File: src/rtl/gate_test_pkg.sv
// rtl/gate_test_pkg.sv - shared types and constants for the gate self-test sequencer
package gate_test_pkg;

  localparam int NUM_VEC = 4;
  localparam int NUM_OUT = 5;
  localparam logic [NUM_VEC*NUM_OUT-1:0] DEFAULT_EXP_TABLE = 20'h1B9D8;

  typedef enum logic [2:0] {
    ST_IDLE,
    ST_DRIVE,
    ST_SETTLE,
    ST_CAPTURE,
    ST_FINISH
  } state_e;

  // Expected {Out_4..Out_0} for input vector v.
  function automatic logic [NUM_OUT-1:0] exp_vec(input logic [NUM_VEC*NUM_OUT-1:0] tbl,
                                                 input logic [1:0] v);
    return tbl[NUM_OUT*v +: NUM_OUT];
  endfunction

endpackage

File: src/rtl/gate_test_sequencer_if.sv
// rtl/gate_test_sequencer_if.sv - control, stimulus and result signals of the gate self-test
interface gate_test_sequencer_if;
  import gate_test_pkg::*;

  logic               Start;
  logic               Abort;
  logic [NUM_OUT-1:0] Dut_Out;
  logic               Inp_1;
  logic               Inp_2;
  logic               Busy;
  logic               Done;
  logic               Pass;
  logic [NUM_VEC-1:0] Fail_Mask;
  logic [2:0]         Err_Count;

  modport master (
    input  Start, Abort, Dut_Out,
    output Inp_1, Inp_2, Busy, Done, Pass, Fail_Mask, Err_Count
  );

  modport slave (
    output Start, Abort, Dut_Out,
    input  Inp_1, Inp_2, Busy, Done, Pass, Fail_Mask, Err_Count
  );

endinterface

File: src/rtl/settle_timer.sv
// rtl/settle_timer.sv - 4-bit loadable down-counter with zero flag for the settle wait
module settle_timer (
  input  logic       clk,
  input  logic       rst_n,
  input  logic       load,
  input  logic [3:0] load_val,
  input  logic       dec,
  output logic       zero
);

  logic [3:0] cnt_q, cnt_d;

  always_comb begin
    cnt_d = cnt_q;
    if (load) begin
      cnt_d = load_val;
    end else if (dec && (cnt_q != 4'd0)) begin
      cnt_d = cnt_q - 4'd1;
    end
  end

  always_ff @(posedge clk or negedge rst_n) begin
    if (!rst_n) begin
      cnt_q <= 4'd0;
    end else begin
      cnt_q <= cnt_d;
    end
  end

  assign zero = (cnt_q == 4'd0);

endmodule

File: src/rtl/gate_test_sequencer.sv
// rtl/gate_test_sequencer.sv - steps the gate block through all input vectors and grades its outputs
module gate_test_sequencer
  import gate_test_pkg::*;
#(
  parameter int                           SETTLE_CYCLES = 2,
  parameter logic [NUM_VEC*NUM_OUT-1:0]   EXP_TABLE     = DEFAULT_EXP_TABLE
) (
  input  logic                  Clk,
  input  logic                  Rst_N,
  gate_test_sequencer_if.master bus
);

  state_e             state_q, state_d;
  logic [1:0]         v_q, v_d;
  logic               busy_q, busy_d;
  logic               done_q, done_d;
  logic               pass_q, pass_d;
  logic [NUM_VEC-1:0] mask_q, mask_d;
  logic [2:0]         cnt_q, cnt_d;
  logic               tmr_load, tmr_dec, tmr_zero;

  settle_timer u_settle_timer (
    .clk      (Clk),
    .rst_n    (Rst_N),
    .load     (tmr_load),
    .load_val (4'(SETTLE_CYCLES - 1)),
    .dec      (tmr_dec),
    .zero     (tmr_zero)
  );

  always_comb begin
    state_d  = state_q;
    v_d      = v_q;
    busy_d   = busy_q;
    done_d   = done_q;
    pass_d   = pass_q;
    mask_d   = mask_q;
    cnt_d    = cnt_q;
    tmr_load = 1'b0;
    tmr_dec  = 1'b0;

    case (state_q)
      ST_IDLE: begin
        if (bus.Start) begin
          state_d = ST_DRIVE;
          v_d     = 2'd0;
          busy_d  = 1'b1;
          done_d  = 1'b0;
          pass_d  = 1'b0;
          mask_d  = '0;
          cnt_d   = 3'd0;
        end
      end
      ST_DRIVE: begin
        tmr_load = 1'b1;
        state_d  = ST_SETTLE;
      end
      ST_SETTLE: begin
        if (tmr_zero) begin
          state_d = ST_CAPTURE;
        end else begin
          tmr_dec = 1'b1;
        end
      end
      ST_CAPTURE: begin
        if (bus.Dut_Out != exp_vec(EXP_TABLE, v_q)) begin
          mask_d[v_q] = 1'b1;
          cnt_d       = cnt_q + 3'd1;
        end
        if (v_q == 2'd3) begin
          state_d = ST_FINISH;
        end else begin
          v_d     = v_q + 2'd1;
          state_d = ST_DRIVE;
        end
      end
      ST_FINISH: begin
        state_d = ST_IDLE;
        done_d  = 1'b1;
        pass_d  = ~|mask_q;
        busy_d  = 1'b0;
        v_d     = 2'd0;
      end
      default: state_d = ST_IDLE;
    endcase

    // Abort wins over everything, including a Start seen in IDLE.
    if (bus.Abort) begin
      state_d  = ST_IDLE;
      v_d      = 2'd0;
      busy_d   = 1'b0;
      done_d   = 1'b0;
      pass_d   = 1'b0;
      mask_d   = '0;
      cnt_d    = 3'd0;
      tmr_load = 1'b0;
      tmr_dec  = 1'b0;
    end
  end

  always_ff @(posedge Clk or negedge Rst_N) begin
    if (!Rst_N) begin
      state_q <= ST_IDLE;
      v_q     <= 2'd0;
      busy_q  <= 1'b0;
      done_q  <= 1'b0;
      pass_q  <= 1'b0;
      mask_q  <= '0;
      cnt_q   <= 3'd0;
    end else begin
      state_q <= state_d;
      v_q     <= v_d;
      busy_q  <= busy_d;
      done_q  <= done_d;
      pass_q  <= pass_d;
      mask_q  <= mask_d;
      cnt_q   <= cnt_d;
    end
  end

  assign bus.Inp_1     = v_q[0];
  assign bus.Inp_2     = v_q[1];
  assign bus.Busy      = busy_q;
  assign bus.Done      = done_q;
  assign bus.Pass      = pass_q;
  assign bus.Fail_Mask = mask_q;
  assign bus.Err_Count = cnt_q;

endmodule

File: src/flat_wrapper.sv
// flat-port wrapper written by rule: the top's interface ports become plain ports
module gate_test_sequencer_flat import gate_test_pkg::*;
#(
  parameter int                           SETTLE_CYCLES = 2,
  parameter logic [NUM_VEC*NUM_OUT-1:0]   EXP_TABLE     = DEFAULT_EXP_TABLE
)
  (Clk, Rst_N, bus_Start, bus_Abort, bus_Dut_Out, bus_Inp_1, bus_Inp_2, bus_Busy, bus_Done, bus_Pass, bus_Fail_Mask, bus_Err_Count);
  gate_test_sequencer_if bus_i ();
  input  logic Clk;
  input  logic Rst_N;
  input wire logic [$bits(bus_i.Start)-1:0] bus_Start;
  input wire logic [$bits(bus_i.Abort)-1:0] bus_Abort;
  input wire logic [$bits(bus_i.Dut_Out)-1:0] bus_Dut_Out;
  output wire logic [$bits(bus_i.Inp_1)-1:0] bus_Inp_1;
  output wire logic [$bits(bus_i.Inp_2)-1:0] bus_Inp_2;
  output wire logic [$bits(bus_i.Busy)-1:0] bus_Busy;
  output wire logic [$bits(bus_i.Done)-1:0] bus_Done;
  output wire logic [$bits(bus_i.Pass)-1:0] bus_Pass;
  output wire logic [$bits(bus_i.Fail_Mask)-1:0] bus_Fail_Mask;
  output wire logic [$bits(bus_i.Err_Count)-1:0] bus_Err_Count;
  assign bus_i.Start = bus_Start;
  assign bus_i.Abort = bus_Abort;
  assign bus_i.Dut_Out = bus_Dut_Out;
  assign bus_Inp_1 = bus_i.Inp_1;
  assign bus_Inp_2 = bus_i.Inp_2;
  assign bus_Busy = bus_i.Busy;
  assign bus_Done = bus_i.Done;
  assign bus_Pass = bus_i.Pass;
  assign bus_Fail_Mask = bus_i.Fail_Mask;
  assign bus_Err_Count = bus_i.Err_Count;
  gate_test_sequencer #(.SETTLE_CYCLES(SETTLE_CYCLES), .EXP_TABLE(EXP_TABLE)) u_core (.Clk(Clk), .Rst_N(Rst_N), .bus(bus_i));
endmodule
File: config.mk
export PLATFORM = ihp-sg13g2
export DESIGN_NAME = gate_test_sequencer_flat
export DESIGN_NICKNAME = d
export VERILOG_FILES = /design/src/rtl/gate_test_pkg.sv /design/src/rtl/gate_test_sequencer_if.sv /design/src/rtl/settle_timer.sv /design/src/rtl/gate_test_sequencer.sv /design/src/flat_wrapper.sv
export SDC_FILE = /design/constraint.sdc
export NUM_CORES = 1
export LEC_CHECK = 0
export BUFFER_PORTS_ARGS = -buffer_cell sg13g2_buf_2
export CORE_AREA = 22 22 85 88
export CTS_CLUSTER_DIAMETER = 30
export DETAILED_ROUTE_END_ITERATION = 10
export DIE_AREA = 0 0 107 110
export PLACE_DENSITY = 0.74
export SLEW_MARGIN = 20
export SYNTH_ARGS = -nofsm -noshare
export SYNTH_HDL_FRONTEND = slang
export SYNTH_HIERARCHICAL = 1
export SYNTH_SLANG_ARGS = --single-unit
File: constraint.sdc
create_clock -name Clk -period 2.3 [get_ports Clk]
set_input_delay 0.46 -clock Clk [delete_from_list [all_inputs] [get_ports Clk]]
set_output_delay 0.46 -clock Clk [all_outputs]
set_load 0.1 [all_outputs]
== Word-level counts from Yosys, hierarchy flattened ==
Cells that the tools add are included.

* Bits of input ports: 9
* Flip-flop bits (word level): 19
* Output and inout bits: 12

* Multiply operators: 1
* Eq/ne operators: 10
* Shifts and indexed selects: 1
* Reduce and logical (&&, ||, !) cells: 15
* $lt $le $gt $ge: 2
* Muxes and demuxes: 34
* Add/subtract/negate cells: 3
* Bitwise operators: 1

{| class="wikitable"
|+ Operators by type and width
! cell !! count
|-
| two-way mux 3 bit || 7
|-
| two-way mux 4 bit || 5
|-
| variable part select 20 x 6 -> 5 bit, first input constant || 1
|-
| one-hot mux 3 bit (4 select lines) || 1
|-
| two-way mux 1 bit || 11
|-
| one-hot mux 4 bit (2 select lines) || 1
|-
| nonzero test 4 bit || 2
|-
| == test 3 x 2 -> 1 bit, second input constant || 2
|-
| two-way mux 2 bit || 3
|-
| inequality test 3 x 2 -> 1 bit, second input constant || 2
|-
| inequality test 3 bit, second input constant || 2
|-
| one-hot mux 1 bit (2 select lines) || 3
|-
| one-hot mux 2 bit (3 select lines) || 1
|-
| one-hot mux 3 bit (2 select lines) || 1
|-
| AND reduction 3 bit || 2
|-
| nonzero test 3 bit || 2
|-
| multiplier 3 x 2 -> 5 bit, first input constant || 1
|-
| inequality test 5 bit || 1
|-
| logical NOT 4 bit || 1
|-
| bitwise OR 4 bit || 1
|-
| AND reduction 2 bit || 2
|-
| OR reduction 4 bit || 1
|-
| subtractor 4 x 1 -> 4 bit, second input constant || 1
|-
| adder 3 x 1 -> 3 bit, second input constant || 1
|-
| other kinds (11) || 12
|}

== Depth between registers and ports, before layout ==
Gate-level depths: netlist (run 1).

* Word-level depth: 8
* Gate-level depth with buffers: 6

== Modules after synthesis ==
The synthesis (run 1) kept the hierarchy.

{| class="wikitable"
|+ By module, submodules not included
! module !! area an instance (um^2) !! times used !! cells each
|-
| gate_test_sequencer || 1558.5 || 1 || 103
|-
| settle_timer || 402.8 || 1 || 24
|}

== Least setup slack after synthesis (run 1) ==
OpenSTA, ideal clock, no wires.

* Path type: reg-to-reg
* Start: register u_core.v_q[0]
* End: register u_core.mask_q[1] (netlist: u_core/bus.Fail_Mask[1])
* Stages on the path, launching flop included: 7
* Required time: 2.170 ns
* Slack: 0.977 ns
* Data arrival time: 1.193 ns
* Cell sequence: dfrbpq_1 -> nand2b_1 -> nor2_1 -> a221oi_1 -> buf_4 -> o21ai_1 -> o21ai_1

* Longest elaborated chain between the ends: 8
* Elaborated cells between the ends (all ways): 14
* Classes of those cells: mul: 1; order compare: 2; eq/ne: 2; shift: 1; mux: 5; bitwise: 1; reduce/logical: 2

{| class="wikitable"
|+ RTL lines
! item !! RTL line !! text
|-
| start, declared || gate_test_sequencer.sv:14 || <nowiki>logic [1:0] v_q, v_d;</nowiki>
|-
| start signal, assigned || gate_test_sequencer.sv:112 || <nowiki>v_q <= v_d;</nowiki>
|-
| parallel branches: the longest is 8 deep, another holds multiplier 3 x 2 -> 5 bit || - ||
|-
| end signal, assigned || gate_test_sequencer.sv:116 || <nowiki>mask_q <= mask_d;</nowiki>
|-
| end, declared || gate_test_sequencer.sv:18 || <nowiki>logic [NUM_VEC-1:0] mask_q, mask_d;</nowiki>
|}

Parallel ways; which one is timed is not known. The select of a mux whose other input is x is not followed.
A chain may end at the register's enable or synchronous reset.

== Worst setup path in the final report (run 1) ==
* Start: input bus_Dut_Out[1]
* End: register u_core.mask_q[3] (netlist: u_core/bus.Fail_Mask[3])

* Longest elaborated chain between the ends: 3

{| class="wikitable"
|+ RTL lines
! item !! RTL line !! text
|-
| start, declared || flat_wrapper.sv:13 || <nowiki>input wire logic [$bits(bus_i.Dut_Out)-1:0] bus_Dut_Out;</nowiki>
|-
| inequality test 5 bit || gate_test_sequencer.sv:66 || <nowiki>if (bus.Dut_Out != exp_vec(EXP_TABLE, v_q)) begin</nowiki>
|-
| inequality test 3 x 2 -> 1 bit (no source line) || - ||
|-
| AND reduction 3 bit (no source line) || - ||
|}

Every way passes these cells.

==> results of run 1 <==
## stage by stage
stage          setup slack, ns  cell area, um2  power [W]  hold slack [ns]  std cells
2_1_floorplan           0.9769            1976  0.0006062           0.2976        129
3_3_place_gp            0.8233            2157  0.0006326           0.2818        150
3_5_place_dp            0.7492            2157  0.0006386           0.2904        150
4_1_cts                 0.9209            2208  0.0007509           0.3049        156
5_1_grt                 0.8044            2208  0.0007783           0.3292        156
6_report                0.8949            2208  0.0007469           0.2992        156
## state kept, by name, indices dropped and copies added (netlist names)
register / count
u_core/bus.Err_Count: 3
u_core/u_settle_timer/cnt_q: 4
u_core/state_q: 3
u_core/bus.Done: 1
u_core/bus.Fail_Mask: 4
u_core/v_q: 2
u_core/bus.Pass: 1
u_core/bus.Busy: 1
## worst reg2reg max path: stages, from the launching register on
cell	delay, ns
dfrbpq_1	0.22
buf_1	0.12
nand2b_1	0.08
nor2_1	0.04
a221oi_1	0.41
o21ai_1	0.25
o21ai_1	0.14
## per-layer routing
metal	global-route usage (%)	up-vias	wire length, um
Metal4	0	0	67
Metal3	6.656	19	1509
Metal2	11.68	445	2045
Metal5	0	-	0
Metal1	-	503	-
## where the power goes
part | switching, W | total [W] | internal [W]
clock | 0.0000701 | 0.000115 | 0.0000445
combinational | 0.0000592 | 0.000109 | 0.0000501
sequential | 0.0000288 | 0.000523 | 0.000494
total | 0.000158 | 0.000747 | 0.000589
## cells by family after synthesis
family	share of synthesized area, %
buf+inv	3.978
simple gates	32.10
xor+xnor	1.480
mux	1.850
other cells	0.7401
compound gates	12.39
flops	47.46
## cells in the final DEF, fill, tap and decap left out, drive strengths merged
| master | netlist | routed |
|---|---|---|
| a21oi | 6 | 6 |
| o21ai | 14 | 14 |
| nand3 | 5 | 5 |
| mux2 | 2 | 2 |
| nor2 | 10 | 10 |
| nor3 | 5 | 5 |
| or4 | 4 | 4 |
| a22oi | 3 | 3 |
| or2 | 3 | 3 |
| nand2b | 12 | 12 |
| tiehi | 1 | 1 |
| nor2b | 4 | 4 |
| or3 | 1 | 1 |
| nor4 | 3 | 3 |
| and2 | 2 | 2 |
| nand3b | 1 | 1 |
| inv | 9 | 10 |
| nand2 | 14 | 14 |
| nand4 | 1 | 1 |
| a221oi | 2 | 2 |
| tielo | 1 | 3 |
| buf | 3 | 29 |
| dfrbpq | 19 | 19 |
| xnor2 | 2 | 2 |
## worst max-delay path by stage
stage | start | end | slack [ns]
5_1_grt | u_core/v_q[1] | u_core/bus.Fail_Mask[3] | 0.80
2_1_floorplan | u_core/v_q[0] | u_core/bus.Fail_Mask[1] | 0.98
4_1_cts | bus_Dut_Out[1] | u_core/bus.Fail_Mask[3] | 0.92
3_3_place_gp | bus_Dut_Out[1] | u_core/bus.Fail_Mask[1] | 0.82
3_5_place_dp | bus_Dut_Out[1] | u_core/bus.Fail_Mask[3] | 0.75
6_report | bus_Dut_Out[1] | u_core/bus.Fail_Mask[3] | 0.89
## cell type report
class / count / share of cell area, %
repair buffers: 24 / 9.532
multi-input cells: 94 / 42.48
flip-flops and latches: 19 / 42.15
tie cells: 4 / 1.315
clock buffers: 5 / 2.054
inverters: 9 / 2.219
clock inverters: 1 / 0.2465
==> flow_metrics.tcl, run 1 <==
set metrics [dict create \
    die_area_mm2 0.01177 \
    fmax_ghz 0.7117 \
    num-fill-cells 228 \
    final_core_util_pct 54.65 \
    r2r_slack_ns 0.91 \
    p_leak_nw 125.1 \
    start_util_pct 48.54 \
    hold_viol_final 0 \
    synth_top_cell_by_area "dfrbpq_1" \
    whs_path_depth 2 \
    dp_hpwl_um 2741 \
    io_pins 21 \
    dr.pass1.iters 4 \
    synth_cell_type_count 29 \
    fin_crit_sh_pct 61.09 \
    rows 17 \
    root_buffer "buf_2" \
    endpoint_kind "flip-flop" \
    yosysSeqAreaShare_pct 47.46 \
    fin_nets 166 \
    peakVddDrop_v 0.001937 \
    netlist.area_leader.share_pct 47.46 \
    vias 967 \
    finalWirelength_um 3621 \
    core-area_mm2 0.004041 \
    antenna_cells 0 \
    die_w_um 107 \
    min_to "u_core/bus.Fail_Mask[1]" \
    synth_most_common_cell "dfrbpq_1" \
    rr_worst_depth 6 \
    crit_path_start_kind "input pin" \
    drv_cap 0 \
    drv_fanout 0 \
    vias_per_cell 6.199 \
    grt_pass1_vias 924 \
    grt_pass1_wl_um 5652 \
    post-cts-setup-buffer-count 0 \
    finalMaxSlewViolations 0 \
    critical_path_required_ns 2.35 \
    path_depth 6 \
    ys_ff_latch 19 \
    path_buf_inv 1 \
    fin_skew_ns 0.005921 \
    rsz0062_at_grt "false" \
    grt_use_total_pct 4.448 \
    layout-drive-gt1-share_pct 21.15 \
    cts_hold_buf 0 \
    drc 0 \
    grt_start_max_net_pins 9 \
    grt.overflow.total 0 \
    netlist_area_mm2 0.001961 \
    insertion_delay_ns 0.19 \
    cp_max_fo 7 \
    timing.slew.headroom_pct 81.65 \
    ctsResizeCount 0 \
    clock_path_buffers 2 \
    drtIter0Drc 83 \
    avgRoutedWirePerCell_um 23.21 \
    cts_tree "built" \
    tightest_slew_ns 0.4600 \
    critPathMostFrequentCell "o21ai_1" \
    cp_slowest_cell "a221oi_1" \
    nWellTaps 0 \
    postSynthAreaPerCell_um2 15.44 \
    setup_viol 0 \
    cts_buffers 5 \
    critical_path_class "in -> reg" \
    synthTopCellsByArea "dfrbpq_1, o21ai_1, nand2_1, nand2b_1, nor2_1" \
    ys_warn_count 5 \
    critPathMaxStageDelay_ns 0.39 \
    path_clk_slew_ns 0.05 \
    clkSinkCount 19 \
    gp_congestion 0.4747 \
    min_period_ns 1.405 \
    status "finished clean" \
    crit_family "compound AO/OA/AOI/OAI gates" \
    fp.dieH_um 110 \
    min-delay-path-class "reg -> reg" \
    ant_nets 0 \
    port_buffers 20 \
    yosys_most_used_dff "dfrbpq_1" \
    holdCritStartpoint "u_core/bus.Fail_Mask[1]" \
    reg2reg_from "u_core/v_q[1]" \
    synthTopCellsByCount "dfrbpq_1, nand2_1, o21ai_1" \
    regToRegEndpoint "u_core/bus.Fail_Mask[3]" \
    multi_input_area_um2 938.0 \
    setup_tns_ns 0 \
    final-seq-area_um2 930.8 \
    worst_ep_arrival_time_ns 1.46 \
    netlist_instances 127 \
    power_density_mw_per_mm2 338.3 \
    cts_max_level 2 \
    antenna_found_initial 0 \
    crit_chain "buf_2 -> nor2b_2 -> and2_1 -> a221oi_1 -> o21ai_1 -> o21ai_1" \
    synthToLayoutAreaGrowth_pct 12.58 \
]
No activity file was read; power rests on OpenSTA's default activity.
==> run 2: changes to the inputs <==
Settings changed: ABC_AREA from default to 1, CORE_AREA 22 22 85 88 to default, CORE_MARGIN from default to 22, CORE_UTILIZATION from default to 51, DIE_AREA 0 0 107 110 to default, PLACE_DENSITY 0.74 to 0.77.
Clock period 2.3 ns to 1.1 ns, I/O delays scaled along.
==> run 2 against run 1 <==
  * Setup slack worse by 0.79 ns
  * Synthesized area is 7.6% higher
  * Clock-buffer cell count is 2 higher
  * Critical endpoint unchanged
  * Largest power group unchanged
==> flow_metrics.tcl, run 2 <==
set metrics [dict create \
    synth_cell_type_count 20 \
    layout-drive-gt1-share_pct 27.94 \
    crit_chain "nor2_1 -> nand3b_1 -> buf_2 -> nand2_2 -> nand2_1 -> nand2_1" \
    grt_pass1_wl_um 6148 \
    port_buffers 20 \
    gp_congestion 0.5406 \
    grt_pass1_vias 1013 \
    fp.dieH_um 108.3 \
    cts_buffers 5 \
    cts_max_level 2 \
    finalWirelength_um 3911 \
    final_common_cell "nand2_1" \
    vias_per_cell 5.368 \
    rows 16 \
    tightest_slew_ns 0.2204 \
    cp-startpoint "u_core/state_q[1]" \
    fin_crit_sh_pct 90.62 \
    synthTopCellsByCount "nand2_1, inv_1, dfrbpq_1" \
    die_area_mm2 0.01173 \
    critical_path_class "reg -> reg" \
    fin_nets 212 \
    p_leak_nw 96.36 \
    setup_tns_ns 0 \
    synth_top_cell_by_area "dfrbpq_1" \
    worst_ep_arrival_time_ns 1.09 \
    fin_ws_ns 0.1032 \
    drv_fanout 0 \
    reg2reg_from "u_core/state_q[1]" \
    netlist.area_leader.share_pct 44.11 \
    fmax_ghz 1.003 \
    netlist_area_mm2 0.002110 \
    status "finished clean" \
    endpoint_kind "flip-flop" \
    dp_hpwl_um 3045 \
    io_pins 21 \
    antenna_cells 0 \
    synth_most_common_cell "nand2_1" \
    synthToLayoutAreaGrowth_pct 16.60 \
    num-fill-cells 222 \
    root_buffer "buf_2" \
    core-area_mm2 0.003861 \
    power_density_mw_per_mm2 775.5 \
    fin_skew_ns 0.01159 \
    grt.overflow.total 0 \
    drtIter0Drc 44 \
    timing.slew.headroom_pct 91.21 \
    cts_tree "built" \
    nWellTaps 0 \
    crit_family "simple AND/OR/NAND/NOR gates" \
    netlist_instances 164 \
    setup_viol 0 \
    yosys_most_used_dff "dfrbpq_1" \
    cp_max_fo 8 \
    dr.pass1.iters 4 \
    ys_ff_latch 19 \
    hold_viol_final 0 \
    path_buf_inv 1 \
    drv_cap 0 \
    die_w_um 108.3 \
    vias 1095 \
    ys_warn_count 5 \
    antenna_found_initial 0 \
    min_period_ns 0.9968 \
    post-place-ws_ns 0.005281 \
    yosysSeqAreaShare_pct 44.11 \
    clock_path_buffers 2 \
    critPathMaxStageDelay_ns 0.22 \
    critical_path_required_ns 1.19 \
    grt_start_max_net_pins 9 \
    peakVddDrop_v 0.009031 \
    cp_slowest_cell "dfrbpq_1" \
    crit_path_start_kind "flip-flop" \
    power_w 0.001908 \
    finalMaxSlewViolations 0 \
    grt_use_total_pct 4.777 \
    postSynthAreaPerCell_um2 12.87 \
    avgRoutedWirePerCell_um 19.17 \
    drc 0 \
    ant_nets 0 \
    insertion_delay_ns 0.21 \
    critPathMostFrequentCell "nand2_1" \
    start_util_pct 54.65 \
    min-delay-path-class "in -> reg" \
    synthTopCellsByArea "dfrbpq_1, nand2_1, nand2_2, nand3_1, inv_1" \
    path_clk_slew_ns 0.07 \
    final_core_util_pct 63.72 \
    most-common-layout-cells "nand2_1, buf_2, inv_1" \
    clkSinkCount 19 \
    holdCritStartpoint "bus_Start" \
]
==> run 2: cell types whose count changed in the layout (fill, tap and decap cells not counted), sizes merged, moves of 4 or more <==
cell | previous run | this run
or4 | 4 | 0
nand2 | 14 | 56
nand2b | 12 | 4
nand3 | 5 | 16
o21ai | 14 | 8
inv | 10 | 29
buf | 29 | 38
nor2 | 10 | 14
==> run 2: cell families (layout without fill, tap and decap cells) <==
logic type | Yosys count | after routing | synth area share (%)
flops | 19 | 19 | 44.11
compound gates | 16 | 16 | 7.051
other cells | 2 | 4 | 0.6879
buf+inv | 29 | 67 | 8.340
simple gates | 98 | 98 | 39.81
==> run 2: area by class of cell <==
| cell class | instances | area, um2 | share of cell area [%] |
|---|---|---|---|
| inverter | 28 | 161.5 | 6.563 |
| sequential | 19 | 934.4 | 37.98 |
| timing repair buffer | 31 | 274.0 | 11.14 |
| clock buffer | 7 | 59.88 | 2.434 |
| clock inverter | 1 | 5.443 | 0.2212 |
| tie | 4 | 29.03 | 1.180 |
| multi-input combinational | 114 | 996.1 | 40.49 |
==> run 2: timing repair <==
item | in CTS | in global routing
setup buffers | 0 | 5
endpoints found under the setup margin | 0 | 10
hold buffers | 0 | 0
gates resized for setup | 0 | 2
==> run 2: routing by layer <==
metal	GRT usage [%]	vias to the layer above	wire length [um]	share of wire, %
Metal3	7.432	23	1668	43
Metal4	0	0	82	2.1
Metal5	0	-	0	0
Metal1	-	598	-	-
Metal2	12.29	474	2160	55
==> run 2: path summary, 6_finish.rpt <==
check | to | cells past startpoint | slack (ns)
max in group asynchronous | u_core/bus.Fail_Mask[0] | 2 | 0.67
min reg2reg | u_core/bus.Busy | 2 | 0.30
min in group asynchronous | u_core/u_settle_timer/cnt_q[3] | 1 | 0.23
min | u_core/bus.Busy | 3 | 0.20
max reg2reg | u_core/bus.Fail_Mask[3] | 6 | 0.10
max | u_core/bus.Fail_Mask[3] | 6 | 0.10
==> run 2: stage by stage <==
step / hold slack [ns] / area [um2] / std cells
finish: 0.1991 / 2460 / 204
global route: 0.1760 / 2460 / 204
CTS: 0.1899 / 2410 / 199
detailed placement: 0.2857 / 2344 / 191
global placement: 0.2765 / 2344 / 191
floorplan: 0.2751 / 2128 / 166
==> run 2: worst reg2reg max path, stage delays in order (launching register included) <==
cell	delay (ns)
dfrbpq_1	0.22
nor2_1	0.14
nand3b_1	0.16
buf_2	0.16
nand2_2	0.09
nand2_1	0.06
nand2_1	0.04
==> run 2: report_power, final <==
part           internal [W]  total (W)  switching [W]
clock network      0.000113   0.000275       0.000162
logic              0.000162   0.000506       0.000344
registers           0.00107    0.00113      0.0000543
total               0.00135    0.00191       0.000560
